[config.mk]
export PLATFORM = ihp-sg13g2
export DESIGN_NAME = aibcr3aux_osc_rdy_mon
export DESIGN_NICKNAME = d
export VERILOG_FILES = /design/src/rtl/aibcr3aux_osc_rdy_mon_pkg.sv /design/src/rtl/aibcr3aux_osc_sync.sv /design/src/rtl/aibcr3aux_osc_rdy_mon.sv
export SDC_FILE = /design/constraint.sdc
export NUM_CORES = 1
export LEC_CHECK = 0
export ABC_AREA = 1
export BUFFER_PORTS_ARGS = -buffer_cell sg13g2_buf_2
export CORE_UTILIZATION = 45
export CTS_CLUSTER_SIZE = 6
export DETAILED_ROUTE_END_ITERATION = 6
export GPL_TIMING_DRIVEN = 0
export HOLD_SLACK_MARGIN = 0.1
export MAX_ROUTING_LAYER = Metal4
export PLACE_DENSITY = 0.64
export RECOVER_POWER = 25
export SKIP_CTS_REPAIR_TIMING = 1
export SYNTH_ARGS = -nofsm -noshare
export SYNTH_HDL_FRONTEND = slang
export SYNTH_SLANG_ARGS = --single-unit
[constraint.sdc]
create_clock -name clk -period 1.6 [get_ports clk]
set_input_delay 0.24 -clock clk [delete_from_list [all_inputs] [get_ports clk]]
set_output_delay 0.24 -clock clk [all_outputs]
set_load 0.005 [all_outputs]
[src/rtl/aibcr3aux_osc_rdy_mon_pkg.sv]
// Shared types and defaults for the AIB aux oscillator ready monitor.
// Holds the FSM state encoding, the synchronizer depth default and a counter helper.
package aibcr3aux_osc_rdy_mon_pkg;

    localparam int OSC_SYNC_STAGES_DEF = 2;

    typedef enum logic [1:0] {
        ST_IDLE   = 2'd0,
        ST_SETTLE = 2'd1,
        ST_READY  = 2'd2,
        ST_LOST   = 2'd3
    } osc_state_e;

    // Terminal-count test written as >= so a count can never run past its
    // limit, even if a quasi-static limit is lowered while counting.
    function automatic logic cnt_hit(input logic [7:0] cnt, input logic [7:0] limit);
        return (cnt >= (limit - 8'd1));
    endfunction

endpackage

[src/rtl/aibcr3aux_osc_sync.sv]
// Multi-flop synchronizer for one asynchronous control bit.
// Depth below 2 is not a valid configuration.
module aibcr3aux_osc_sync
    import aibcr3aux_osc_rdy_mon_pkg::*;
#(
    parameter int STAGES = OSC_SYNC_STAGES_DEF
) (
    input  logic clk,
    input  logic rstb,
    input  logic d,
    output logic q
);

    logic [STAGES-1:0] sync_r;

    always_ff @(posedge clk or negedge rstb) begin
        if (!rstb) begin
            sync_r <= '0;
        end else begin
            sync_r <= {sync_r[STAGES-2:0], d};
        end
    end

    assign q = sync_r[STAGES-1];

endmodule

[src/rtl/aibcr3aux_osc_rdy_mon.sv]
// Oscillator ready monitor: qualifies the delayed-ready flag, waits a settle
// period, then watches the divided oscillator toggle for loss of activity.
module aibcr3aux_osc_rdy_mon
    import aibcr3aux_osc_rdy_mon_pkg::*;
#(
    parameter int SYNC_STAGES = OSC_SYNC_STAGES_DEF
) (
    input  logic       clk,
    input  logic       rstb,
    input  logic       dly_q,
    input  logic       osc_tgl,
    input  logic [7:0] cfg_settle,
    input  logic [7:0] cfg_timeout,
    input  logic       clr_lost,
    output logic       osc_rdy,
    output logic       osc_lost,
    output logic [1:0] state
);

    osc_state_e st;
    logic       dly_s;
    logic       tgl_s;
    logic       tgl_h;
    logic       tgl_edge;
    logic [7:0] settle_cnt;
    logic [7:0] wd_cnt;

    aibcr3aux_osc_sync #(.STAGES(SYNC_STAGES)) u_sync_dly (
        .clk  (clk),
        .rstb (rstb),
        .d    (dly_q),
        .q    (dly_s)
    );

    aibcr3aux_osc_sync #(.STAGES(SYNC_STAGES)) u_sync_tgl (
        .clk  (clk),
        .rstb (rstb),
        .d    (osc_tgl),
        .q    (tgl_s)
    );

    always_ff @(posedge clk or negedge rstb) begin
        if (!rstb) begin
            tgl_h <= 1'b0;
        end else begin
            tgl_h <= tgl_s;
        end
    end

    // Either polarity change of the divided clock counts as proof of life.
    assign tgl_edge = tgl_s ^ tgl_h;

    always_ff @(posedge clk or negedge rstb) begin
        if (!rstb) begin
            st         <= ST_IDLE;
            settle_cnt <= 8'd0;
            wd_cnt     <= 8'd0;
            osc_rdy    <= 1'b0;
            osc_lost   <= 1'b0;
        end else begin
            case (st)
                ST_IDLE: begin
                    settle_cnt <= 8'd0;
                    wd_cnt     <= 8'd0;
                    if (dly_s) begin
                        if (cfg_settle == 8'd0) begin
                            st      <= ST_READY;
                            osc_rdy <= 1'b1;
                        end else begin
                            st <= ST_SETTLE;
                        end
                    end
                end
                ST_SETTLE: begin
                    if (!dly_s) begin
                        st         <= ST_IDLE;
                        settle_cnt <= 8'd0;
                    end else if (cnt_hit(settle_cnt, cfg_settle)) begin
                        st         <= ST_READY;
                        osc_rdy    <= 1'b1;
                        settle_cnt <= 8'd0;
                        wd_cnt     <= 8'd0;
                    end else begin
                        settle_cnt <= settle_cnt + 8'd1;
                    end
                end
                ST_READY: begin
                    // Loss of the ready flag beats everything; a toggle beats the timeout.
                    if (!dly_s) begin
                        st      <= ST_IDLE;
                        osc_rdy <= 1'b0;
                        wd_cnt  <= 8'd0;
                    end else if (tgl_edge) begin
                        wd_cnt <= 8'd0;
                    end else if (cfg_timeout == 8'd0) begin
                        wd_cnt <= 8'd0;
                    end else if (cnt_hit(wd_cnt, cfg_timeout)) begin
                        st       <= ST_LOST;
                        osc_rdy  <= 1'b0;
                        osc_lost <= 1'b1;
                        wd_cnt   <= 8'd0;
                    end else begin
                        wd_cnt <= wd_cnt + 8'd1;
                    end
                end
                ST_LOST: begin
                    if (clr_lost) begin
                        st       <= ST_IDLE;
                        osc_lost <= 1'b0;
                    end
                end
                default: begin
                    st       <= ST_IDLE;
                    osc_rdy  <= 1'b0;
                    osc_lost <= 1'b0;
                end
            endcase
        end
    end

    assign state = st;

endmodule

# --- After elaboration in Yosys (flattened, before gate mapping) ---
# Cells that the tools add are included.
op_classes:
  add_sub_neg: 4
  n_lt_le_gt_ge: 2
  eq_ne: 16
  n_mux: 35
  bitwise: 1
  reduce_logical: 10
ops:
  columns: ["cell", "count"]
  rows:
  - ["$mux W8", 8]
  - ["$pmux W8 S3", 1]
  - ["$mux W2", 9]
  - ["$add A8 B1 Y8 const B", 2]
  - ["$ge A8 B8 Y1", 2]
  - ["$logic_not A8 Y1", 2]
  - ["$pmux W8 S2", 1]
  - ["$sub A8 B1 Y8 const B", 2]
  - ["$mux W1", 13]
  - ["$ne A2 B2 Y1 const B", 6]
  - ["$ne A3 B3 Y1 const B", 4]
  - ["$reduce_and A6 Y1", 2]
  - ["$pmux W2 S4", 1]
  - ["$reduce_and A8 Y1", 1]
  - ["$ne A2 B1 Y1 const B", 3]
  - ["$eq A2 B2 Y1 const B", 2]
  - ["$reduce_bool A2 Y1", 2]
  - ["$pmux W1 S3", 1]
  - ["$reduce_and A3 Y1", 1]
  - ["$reduce_bool A3 Y1", 1]
  - ["$eq A2 B1 Y1 const B", 1]
  - ["$logic_not A2 Y1", 1]
  - ["$pmux W1 S2", 1]
  - ["$xor A1 B1 Y1", 1]
word_totals:
  ff_bits: 25
  in_bits: 21
  out_inout_bits: 4
  word_cells: 76

# --- Depth between registers and ports, before layout ---
# Gate-level depths: netlist of the first run.
depth:
  ltp_word: 7
  mapped_depth: 16
  depth_no_buf: 16

# --- By module ---
# From an unflattened synthesis of the first run, not the netlist that was laid out.
unflattened:
  cells_unflattened: 240
  area_unflattened_um2: 3013.7
modules_own_cells:
  columns: ["module", "n_inst", "cells_per_inst", "area_each_um2", "seq_area_each_um2"]
  rows:
  - ["aibcr3aux_osc_rdy_mon", 1, 236, 2817.7, 1028.8]
  - ["aibcr3aux_osc_sync", 2, 2, 98.0, 98.0]

# --- Least setup slack after synthesis of the first run ---
# No wires, ideal clock.
synth_path:
  path_kind: "input-to-reg"
  startpoint: "in cfg_settle[0]"
  endpoint: "reg settle_cnt[1]"
  setup_ps: 127
  t_arrival_ps: 1207
  t_required_ps: 1473
  slack_ps: 266
  path_stages: 11
  n_path_buf: 0
  cell_sequence: "nor2_2 -> nand4_1 -> nor2_2 -> nand3_1 -> nand2_2 -> nor2_1 -> nor3_2 -> nand2_2 -> nor2b_2 -> nor2_2 -> nor3_2"
synth_between:
  elab_chain_len: 5
synth_rtl:
  columns: ["item", "line_no", "text"]
  rows:
  - ["start, declared", "aibcr3aux_osc_rdy_mon.sv:12", "input logic [7:0] cfg_settle,"]
  - ["$sub A8 B1 Y8", "aibcr3aux_osc_rdy_mon_pkg.sv:17", "return (cnt >= (limit - 8'd1));"]
  - ["$ge A8 B8 Y1", "aibcr3aux_osc_rdy_mon_pkg.sv:17", null]
  - ["$mux W8", "aibcr3aux_osc_rdy_mon.sv:78", "end else if (cnt_hit(settle_cnt, cfg_settle)) begin"]
  - ["$mux W8", "aibcr3aux_osc_rdy_mon.sv:75", "if (!dly_s) begin"]
  - ["$pmux W8 S2", "aibcr3aux_osc_rdy_mon.sv:61", "case (st)"]
  - ["end signal, assigned", "aibcr3aux_osc_rdy_mon.sv:84", "settle_cnt <= settle_cnt + 8'd1;"]
  - ["end, declared", "aibcr3aux_osc_rdy_mon.sv:25", "logic [7:0] settle_cnt;"]
# No other way between the ends.
# A chain may end at the register's enable or synchronous reset.

# --- Final worst setup path of the first run ---
layout_path:
  startpoint: "in cfg_settle[0]"
  endpoint: "reg wd_cnt[2]"
layout_between:
  elab_chain_len: 4
layout_rtl:
  columns: ["item", "line_no", "text"]
  rows:
  - ["$sub A8 B1 Y8", "aibcr3aux_osc_rdy_mon_pkg.sv:17", null]
  - ["$ge A8 B8 Y1", "aibcr3aux_osc_rdy_mon_pkg.sv:17", null]
  - ["$ne A2 B2 Y1 (no line)", null, null]
  - ["$reduce_and A3 Y1 (no line)", null, null]
  - ["end signal, assigned", "aibcr3aux_osc_rdy_mon.sv:103", "wd_cnt <= wd_cnt + 8'd1;"]
  - ["end, declared", "aibcr3aux_osc_rdy_mon.sv:26", "logic [7:0] wd_cnt;"]
# No other way between the ends.

==> summary.txt, run 1 <==
Port bufs - 24
Hold Slack - 0.126 ns
Final net count - 307
Max Cap Viol - 0
Layout Cells excl Fill - 287
ANT cells - 0
Metal4 GRT Util - 0%
Die height - 117 microns
Synthesized Nets - 268
DPL Wire Length - 3920 microns
Clock Latency Late Sink - 0.20 ns
Fin util - 52.7%
Worst path cell trace - buf_2 -> nor2_2 -> nand4_1 -> buf_1 -> nor2_2 -> nand3_1 -> nand2_2 -> nor2_1 -> nor3_2 -> nand2_2 -> nand2_2 -> nor2_2 -> nor3_1
Synth Cell Area - 0.00304 sq mm
Fin. max-slew vios - 0
Top cells by area, synth - dfrbpq_1 (40%), nand2_1 (16%), nor2_1 (10%)
CP top delay family - simple AND/OR/NAND/NOR gates
Largest net degree at the start of global routing - 9
RR Startpoint - state[1]
Final period util - 87.0%
GRT Overall Usage - 7.40%
Worst Path Required - 1.67 ns
DR pass1 iterations - 4
Crit path depth - 13
Vias in the first global route - 1544
Core area - 0.00648 sq mm
Fillers - 402
# H-tree levels - 2
Outcome - finished, final reports clean
Skew final - 0.00465 ns
Switching portion of total power - 27.9%
Clock buffer depth - 2
Part of the power in the clock network - 14.8%
CP Capture Type - flop
Sequential area share after synthesis - 40.3%
PD cells - 520 mW/mm^2
Avg Inst Size Synth - 12.3 sq um
Rows - 21
Initial antenna violation count - 0
Initial drt markers - 63
RePlAce Congestion - 0.562
GRT overflow - 0
Startpoint Class - input port
Vias/cell - 5.33
Number of buffers created by CTS - 5
Gr busiest metal - Metal2
CP arrival - 1.46 ns
Hold Path Stages - 1
Pint - 1280 uW
Synth warn - 1
Crit Path Category - input port to flop
CP max-delay cell - nand4_1
CTS tree - built
Tap cells - 0
GRT Metal2 Usage - 14.6%
Seq pwr share - 56.9%
Sinks on Clock Net - 25
Die area - 0.0137 sq mm
First-pass GRT wire length - 8380 microns
RSZ-0062 raised after global routing - no
Rel. slew slack - 90.2%
Max-fanout violation count - 0
Post-route antenna net violation count - 0
Pwr Total - 1770 uW
Share of cells above drive strength 1 - 19.5%
Largest stage delay, worst path - 0.16 ns
Placed cell count - 276
Final Hold Viols - 0
Residual DRC - 0
Worst Tran Pin Value - 0.245 ns
Logic pwr share - 28.3%
Clk slew on worst S/H paths - 0.05 ns
Root Buffer - buf_4
Synth Instances - 247
Yosys top cell area share - 40.3%
Starting Density - 46.9%
Yosys top cell by area - dfrbpq_1
Peak supply drop - 9.87 mV
DR WL/cell - 16.7 microns
Pleak - 0.201 uW
Count of cell types in the netlist - 22
CP Buf/Inv Count - 2
Sw Pwr - 494 uW
Vias - 1531
Num ports - 25
Worst reg2reg setup slack - 0.21 ns
Die Width - 117 microns
Metal3 Usage GRT - 7.56%
Final setup vio count - 0
Worst Reg-to-Reg Cells - 12
CP startpoint - cfg_settle[0]
Hold WC Path Type - input port to flop
DRT Wirelength - 4810 microns
Critical Path End - wd_cnt[2]
Fmax achieved - 718 MHz
Layout Area Growth over Synthesis - 12.3%
Crit path time final - 1.39 ns
Number of synthesized register bits - 25
Worst flop-to-flop path endpoint - settle_cnt[7]
CP max FO - 7
-- Yosys cell counts --
cell type and n:
nor3_2 7, nand2b_1 2, inv_1 38, nand2_1 65, dfrbpq_1 25, xnor2_1 6, o21ai_1 6, buf_2 1
a21oi_2 1, nand4_1 5, a22oi_1 1, nor2_1 42, a21oi_1 16, nor2b_2 2, nand2_2 5, and2_1 1
nor2b_1 1, inv_2 1, a221oi_1 1, nor3_1 5, nor2_2 7, nand3_1 9
-- flip-flops by register name (all words and copies together) (netlist names) --
register,cells
wd_cnt,8
tgl_h,1
u_sync_dly.sync_r,2
state,2
osc_rdy,1
settle_cnt,8
osc_lost,1
u_sync_tgl.sync_r,2
-- final cells by class --
type | count | area (sq um) | share of cell area, %
plain buffers | 1 | 9.07 | 0.266
clock buffers | 5 | 72.6 | 2.13
clock inverters | 3 | 16.3 | 0.478
inverters | 39 | 214 | 6.27
multi-input cells | 182 | 1600 | 46.8
flip-flops and latches | 25 | 1220 | 35.9
repair buffers | 32 | 278 | 8.13
-- how the worst min path moves through the flow --
stage	slack, ns	start	end
2_1_floorplan	0.18	u_sync_dly.sync_r[0]	u_sync_dly.sync_r[1]
3_3_place_gp	0.18	u_sync_tgl.sync_r[0]	u_sync_tgl.sync_r[1]
3_5_place_dp	0.19	u_sync_tgl.sync_r[0]	u_sync_tgl.sync_r[1]
4_1_cts	0.12	dly_q	u_sync_dly.sync_r[0]
5_1_grt	0.11	dly_q	u_sync_dly.sync_r[0]
6_report	0.13	dly_q	u_sync_dly.sync_r[0]
-- layout by cell type, fill, tap and decap left out, types with 2 or more instances in the layout --
master    instances
a21oi_1          16
buf_1             7
buf_2            26
buf_4             5
dfrbpq_1         25
inv_1            41
nand2_1          65
nand2_2           5
nand2b_1          2
nand3_1           9
nand4_1           5
nor2_1           40
nor2_2            9
nor2b_2           2
nor3_1            5
nor3_2            7
o21ai_1           6
xnor2_1           6
-- cell families after synthesis --
logic type / count (synthesis) / synth area share, %
and+or+nand+nor: 151 / 41.6
buffers and inverters: 40 / 7.34
AOI/OAI and AO/OA: 25 / 7.88
DFF: 25 / 40.3
xor gates and xnor gates: 6 / 2.87
-- routing by layer --
layer   up-vias  routed length, microns  share of wire [%]
Metal5        -                       0                  0
Metal4        0                      74                1.5
Metal3       22                    2000                 42
Metal2      639                    2730                 57
Metal1      870                       -                  -
-- power by group through the flow --
stage,Clock [uW],Sequential [uW],Combinational (uW)
5_1_grt,292,1020,577
2_1_floorplan,0,1010,349
4_1_cts,270,1010,504
3_5_place_dp,0,1020,498
6_report,262,1010,502
3_3_place_gp,0,1020,486
-- through the flow --
step | cell area, sq um | TNS [ns] | setup slack, ns
5_1_grt | 3410 | 0 | 0.0250
4_1_cts | 3380 | 0 | 0.0445
2_1_floorplan | 3040 | 0 | 0.266
3_3_place_gp | 3260 | -0.0366 | -0.0170
3_5_place_dp | 3290 | -0.426 | -0.0480
6_report | 3410 | 0 | 0.207
Note: power is estimated with default switching activity, not from simulation.
==> inputs of run 2 (changes only) <==
--- a/config.mk
+++ b/config.mk
@@ -7,7 +7,9 @@
 export LEC_CHECK = 0
 export ABC_AREA = 1
 export BUFFER_PORTS_ARGS = -buffer_cell sg13g2_buf_2
+export CORE_MARGIN = 20
 export CORE_UTILIZATION = 45
+export CTS_BUF_LIST = sg13g2_buf_8
 export CTS_CLUSTER_SIZE = 6
 export DETAILED_ROUTE_END_ITERATION = 6
 export GPL_TIMING_DRIVEN = 0
==> run 2 against run 1 <==
Against the previous run:
- cell area up 0.69%
- sequential cell count unchanged
- global-route usage decreased by 0.71 points
- die area rose by 8.7%
- critical path depth is 1 lower
- total power up 6.3%
- clock power rose by 49%
- sequential power about the same
- final cell count down 0.70%
- utilization increased by 0.36 points
- first-iteration DRC count shrank 62%
- largest power group unchanged
- highest routed layer unchanged
==> summary.txt, run 2 (same netlist as run 1, synthesis figures left out) <==
Fin. max-slew vios - 0 (unchanged)
Starting Density - 46.9% (unchanged)
Max-fanout violation count - 0 (unchanged)
Crit path time final - 1.44 ns (+0.0474 ns)
# H-tree levels - 2 (unchanged)
Hold WC Path Type - input port to flop
Peak supply drop - 3.88 mV (-61%)
Worst Path Required - 1.61 ns (-0.06 ns)
Pint - 1390 uW (+8.6%)
Die area - 0.0149 sq mm (+8.7%)
Skew final - 0.00183 ns (-0.00281 ns)
Hold Slack - 0.184 ns (+0.0578 ns)
Part of the power in the clock network - 20.7% (+5.9 points)
DRT Wirelength - 4680 microns (-2.7%)
Startpoint Class - input port
Final setup vio count - 0 (unchanged)
Clock buffer depth - 2 (unchanged)
Worst reg2reg setup slack - 0.18 ns (-0.03 ns)
Largest net degree at the start of global routing - 9 (unchanged)
DPL Wire Length - 3900 microns (-0.55%)
Post-route antenna net violation count - 0 (unchanged)
Die height - 122 microns (+4.3%)
RSZ-0062 raised after global routing - no
Rel. slew slack - 90.2% (about the same)
RR Startpoint - state[1]
RePlAce Congestion - 0.595 (+6.0%)
Area taken by multi-input logic gates - 0.00160 sq mm (unchanged)
CP max FO - 7 (unchanged)
Top flop regs - settle_cnt (8), wd_cnt (8)
Worst Tran Pin Value - 0.247 ns (+0.00163 ns)
Vias - 1480 (-3.3%)
Reg area - 0.00122 sq mm (unchanged)
Pleak - 0.201 uW (+0.24%)
Vias/cell - 5.19 (-2.7%)
Most frequent cells in the layout - nand2_1 (65), inv_1 (41), nor2_1 (40), dfrbpq_1 (25), buf_2 (22)
First-pass GRT wire length - 8260 microns (-1.5%)
Root Buffer - buf_8
Final net count - 305 (-0.65%)
GRT overflow - 0 (unchanged)
Final period util - 90.0% (+3.0 points)
PD cells - 548 mW/mm^2 (+5.6%)
DR WL/cell - 16.4 microns (-2.0%)
Die Width - 122 microns (+4.3%)
Crit Path Category - input port to flop
Setup WS pre-CTS - -0.0486 ns (-0.000633 ns)
Share of cells above drive strength 1 - 18.2% (-1.3 points)
CP Capture Type - flop
Rows - 21 (unchanged)
Gr busiest metal - Metal2
Post-route setup slack - 0.160 ns (-0.0474 ns)
Initial antenna violation count - 0 (unchanged)
GRT Metal2 Usage - 12.7% (-1.9 points)
Sinks on Clock Net - 25 (unchanged)
Max Cap Viol - 0 (unchanged)
Number of buffers created by CTS - 5 (unchanged)
Port bufs - 24 (unchanged)
Fin util - 53.1% (+0.36 points)
GRT Overall Usage - 6.69% (-0.71 points)
Num ports - 25 (unchanged)
Tap cells - 0 (unchanged)
ANT cells - 0 (unchanged)
CTS tree - built
Vias in the first global route - 1552 (+0.52%)
Clock Latency Late Sink - 0.14 ns (-0.06 ns)
Clk slew on worst S/H paths - 0.03 ns (-0.02 ns)
Seq pwr share - 53.5% (-3.4 points)
Fillers - 396 (-1.5%)
Initial drt markers - 24 (-62%)
Outcome - finished, final reports clean
CP arrival - 1.45 ns (about the same)
Residual DRC - 0 (unchanged)
Core area - 0.00648 sq mm (unchanged)
Pwr Total - 1880 uW (+6.3%)
Leading cell type in the layout, fill and taps excluded - nand2_1
Worst Reg-to-Reg Cells - 12 (unchanged)
Fmax achieved - 694 MHz (-3.3%)
Metal3 Usage GRT - 7.23% (-0.34 points)
Critical Path End - settle_cnt[3]
Switching portion of total power - 26.3% (-1.5 points)
Logic pwr share - 25.8% (-2.5 points)
Sw Pwr - 496 uW (+0.42%)
Final Hold Viols - 0 (unchanged)
Layout Area Growth over Synthesis - 13.1%
Metal4 GRT Util - 0% (unchanged)
Worst flop-to-flop path endpoint - settle_cnt[7]
CP startpoint - cfg_settle[0]
DR pass1 iterations - 4 (unchanged)
==> run 2: worst max-delay path, stage by stage <==
cell and delay [ns]:
buf_2 0.06, nor2_2 0.13, nand4_1 0.17, nor2_2 0.09
nand3_1 0.14, nand2_2 0.07, nor2_1 0.05, nor3_2 0.10
nand2_2 0.09, nor2b_2 0.09, nor2_2 0.11, nor3_2 0.09
==> run 2: per-stage QoR <==
stage                     std cells  setup TNS [ns]  area, sq um
after global routing            285               0         3440
after detailed placement        276          -0.333         3290
after floorplan                 247               0         3040
final                           285               0         3440
after global placement          271          -0.126         3260
after CTS                       284               0         3430
==> run 2: layer usage <==
layer | part of all wire (%) | routed length [microns] | up-vias
Metal1 | - | - | 866
Metal2 | 57 | 2670 | 605
Metal3 | 42 | 1960 | 9
Metal4 | 0.94 | 44 | 0
Metal5 | 0 | 0 | -
==> run 2: worst min-delay path by stage <==
stage	from	end	slack, ns	depth (start not counted)
after floorplan	u_sync_dly.sync_r[0]	u_sync_dly.sync_r[1]	0.18	0
after global placement	u_sync_tgl.sync_r[0]	u_sync_tgl.sync_r[1]	0.18	0
after detailed placement	u_sync_tgl.sync_r[0]	u_sync_tgl.sync_r[1]	0.19	0
after CTS	dly_q	u_sync_dly.sync_r[0]	0.18	1
after global routing	dly_q	u_sync_dly.sync_r[0]	0.17	1
final	dly_q	u_sync_dly.sync_r[0]	0.18	1
==> run 2: cell type report <==
cell class / instances / area share, %
multi-input combinational: 182 / 46.5
sequential: 25 / 35.6
timing repair buffer: 30 / 7.44
inverter: 39 / 6.23
clock buffer: 5 / 3.43
clock inverter: 3 / 0.475
buffer: 1 / 0.264
==> run 2: power groups by stage <==
stage | Combinational (uW) | Clock, uW | Sequential [uW]
detailed placement | 500 | 0 | 1020
finish | 486 | 390 | 1010
global placement | 490 | 0 | 1020
CTS | 501 | 399 | 1010
floorplan | 349 | 0 | 1010
global route | 556 | 420 | 1020
==> inputs of run 3 (changes only) <==
--- a/config.mk
+++ b/config.mk
@@ -8,16 +8,17 @@
 export ABC_AREA = 1
 export BUFFER_PORTS_ARGS = -buffer_cell sg13g2_buf_2
 export CORE_MARGIN = 20
-export CORE_UTILIZATION = 45
+export CORE_UTILIZATION = 41
 export CTS_BUF_LIST = sg13g2_buf_8
 export CTS_CLUSTER_SIZE = 6
 export DETAILED_ROUTE_END_ITERATION = 6
 export GPL_TIMING_DRIVEN = 0
 export HOLD_SLACK_MARGIN = 0.1
 export MAX_ROUTING_LAYER = Metal4
-export PLACE_DENSITY = 0.64
+export PLACE_DENSITY = 0.59
 export RECOVER_POWER = 25
 export SKIP_CTS_REPAIR_TIMING = 1
+export SLEW_MARGIN = 20
 export SYNTH_ARGS = -nofsm -noshare
 export SYNTH_HDL_FRONTEND = slang
 export SYNTH_SLANG_ARGS = --single-unit
==> run 3 against run 2 <==
Against the previous run:
- sequential cell count unchanged
- fmax decreased by 3.2%
- clock power up 2%
- cell area increased by 0.63%
- non-clock buffer count rose by 3
- total power grew 0.72%
- utilization fell by 4.7 points
- count of clock-buffer cells in the layout unchanged
- wire length up 4.7%
- sequential power about the same
- critical path type unchanged
- largest power group unchanged
==> summary.txt, run 3 (same netlist as run 1, synthesis figures left out) <==
Hold WC Path Type - input port to flop
Fillers - 460 (+16%)
Most frequent cells in the layout - nand2_1 (65), inv_1 (41), nor2_1 (40), dfrbpq_1 (25), buf_2 (22)
Port bufs - 24 (unchanged)
Root Buffer - buf_8
Hold Path Stages - 1 (unchanged)
Area taken by multi-input logic gates - 0.00160 sq mm (unchanged)
DR WL/cell - 17.0 microns (+3.6%)
CP max FO - 7 (unchanged)
Fmax achieved - 672 MHz (-3.2%)
RePlAce Congestion - 0.603 (+1.3%)
Initial antenna violation count - 0 (unchanged)
Startpoint Class - input port
RR Startpoint - state[1]
Worst Path Required - 1.62 ns (about the same)
CP Buf/Inv Count - 1 (unchanged)
Skew final - 0.00431 ns (+0.00248 ns)
Crit-path most repeated cell - nor2_2
Share of cells above drive strength 1 - 18.1% (-0.19 points)
Vias - 1525 (+3.0%)
Max Cap Viol - 0 (unchanged)
Clock buffer depth - 2 (unchanged)
Rel. slew slack - 90.4% (+0.20 points)
Vias in the first global route - 1573 (+1.4%)
Starting Density - 42.5% (-4.4 points)
Vias/cell - 5.30 (+2.0%)
Final period util - 93.0% (+3.0 points)
GRT Overall Usage - 6.38% (-0.31 points)
Worst path cell trace - buf_2 -> nor2_2 -> nand4_1 -> nor2_2 -> nand3_1 -> nand2_2 -> nor2_1 -> nor3_2 -> nand2_2 -> nor2b_2 -> nor2_2 -> nor2_1
Seq pwr share - 53.3% (-0.2 points)
Rows - 22 (+4.8%)
Num ports - 25 (unchanged)
CP arrival - 1.50 ns (+0.05 ns)
Part of the power in the clock network - 20.9% (+0.2 points)
Worst flop-to-flop path endpoint - settle_cnt[7]
Outcome - finished, final reports clean
Hold Slack - 0.182 ns (-0.00189 ns)
Placed cell count - 276 (unchanged)
Crit Path Category - input port to flop
Top flop regs - settle_cnt (8), wd_cnt (8)
WHS Endpoint - u_sync_dly.sync_r[0]
Layout Area Growth over Synthesis - 13.8%
Min-delay src - dly_q
Die height - 126 microns (+3.2%)
Final setup vio count - 0 (unchanged)
DR pass1 iterations - 4 (unchanged)
PD cells - 549 mW/mm^2 (about the same)
Initial drt markers - 58 (+140%)
Crit path depth - 12 (unchanged)
GRT overflow - 0 (unchanged)
Layout Cells excl Fill - 288 (+1.1%)
Clock Latency Late Sink - 0.14 ns (about the same)
Largest net degree at the start of global routing - 9 (unchanged)
Tap cells - 0 (unchanged)
Pint - 1390 uW (about the same)
Number of buffers created by CTS - 5 (unchanged)
Die Width - 126 microns (+3.2%)
Worst Tran Pin Value - 0.242 ns (-0.00509 ns)
# H-tree levels - 2 (unchanged)
CP top delay family - simple AND/OR/NAND/NOR gates
DRT Wirelength - 4900 microns (+4.7%)
Pleak - 0.240 uW (+19%)
Logic pwr share - 25.8% (about the same)
ANT cells - 0 (unchanged)
Setup WS pre-CTS - -0.0329 ns (+0.0157 ns)
Final net count - 308 (+0.98%)
Max-fanout violation count - 0 (unchanged)
Worst reg2reg setup slack - 0.17 ns (about the same)
Worst Reg-to-Reg Cells - 12 (unchanged)
First-pass GRT wire length - 8500 microns (+2.9%)
Switching portion of total power - 26.8% (+0.51 points)
Post-route setup slack - 0.112 ns (-0.0475 ns)
Final Hold Viols - 0 (unchanged)
Fin. max-slew vios - 0 (unchanged)
Crit path time final - 1.49 ns (+0.0475 ns)
Core area - 0.00715 sq mm (+10%)
Die area - 0.0159 sq mm (+6.5%)
Leading cell type in the layout, fill and taps excluded - nand2_1
Clk slew on worst S/H paths - 0.03 ns (about the same)
Residual DRC - 0 (unchanged)
Sw Pwr - 510 uW (+2.7%)
CP startpoint - cfg_settle[0]
CP Capture Type - flop
Sinks on Clock Net - 25 (unchanged)
Largest stage delay, worst path - 0.19 ns (+0.02 ns)
Peak supply drop - 2.93 mV (-25%)
Post-route antenna net violation count - 0 (unchanged)
Reg area - 0.00122 sq mm (unchanged)
CP max-delay cell - nand4_1
DPL Wire Length - 3960 microns (+1.5%)
CTS tree - built
[run 3: changes by cell type in the layout (fill, tap and decap cells not counted)]
cell,change
buf_1,+3
[run 3: final cells by class]
cell class,instances,share of cell area (%)
plain buffers,1,0.262
clock buffers,5,3.41
clock inverters,3,0.472
inverters,39,6.19
multi-input cells,182,46.2
flip-flops and latches,25,35.4
repair buffers,33,8.03
[run 3: worst max path at each step]
stage / endpoint / slack [ns]
CTS: settle_cnt[7] / 0.06
detailed placement: settle_cnt[4] / -0.03
floorplan: settle_cnt[1] / 0.27
finish: settle_cnt[7] / 0.11
global placement: settle_cnt[3] / -0.03
global route: wd_cnt[3] / -0.01
[run 3: per-layer routing]
layer / vias up / share of wire, % / global-route usage (%) / routed length, microns
Metal1: 876 / - / - / -
Metal2: 636 / 57 / 11.7 / 2800
Metal3: 13 / 42 / 7.17 / 2060
Metal4: 0 / 0.71 / 0 / 35
Metal5: - / 0 / - / 0
[run 3: stage by stage]
stage / utilization, % / cell area, sq um / total power [uW] / TNS (ns)
floorplan: - / 3040 / 1360 / 0
global placement: 45.6 / 3260 / 1510 / -0.127
detailed placement: 46.1 / 3290 / 1520 / -0.213
CTS: 48.0 / 3430 / 1920 / 0
global route: 48.4 / 3460 / 2010 / -0.0349
finish: 48.4 / 3460 / 1900 / 0
[run 3: power groups by stage]
stage	Sequential (uW)	Clock [uW]	Combinational (uW)
5_1_grt	1020	431	560
2_1_floorplan	1010	0	349
3_5_place_dp	1020	0	495
4_1_cts	1020	405	501
6_report	1010	397	490
3_3_place_gp	1020	0	487
[run 3: worst reg2reg max path: cells and delay by family (launching register included)]
kind / cells / stage delay, ns
buffers and inverters: 3 / 0.30
DFF: 1 / 0.18
xor gates and xnor gates: 1 / 0.09
and+or+nand+nor: 8 / 0.73
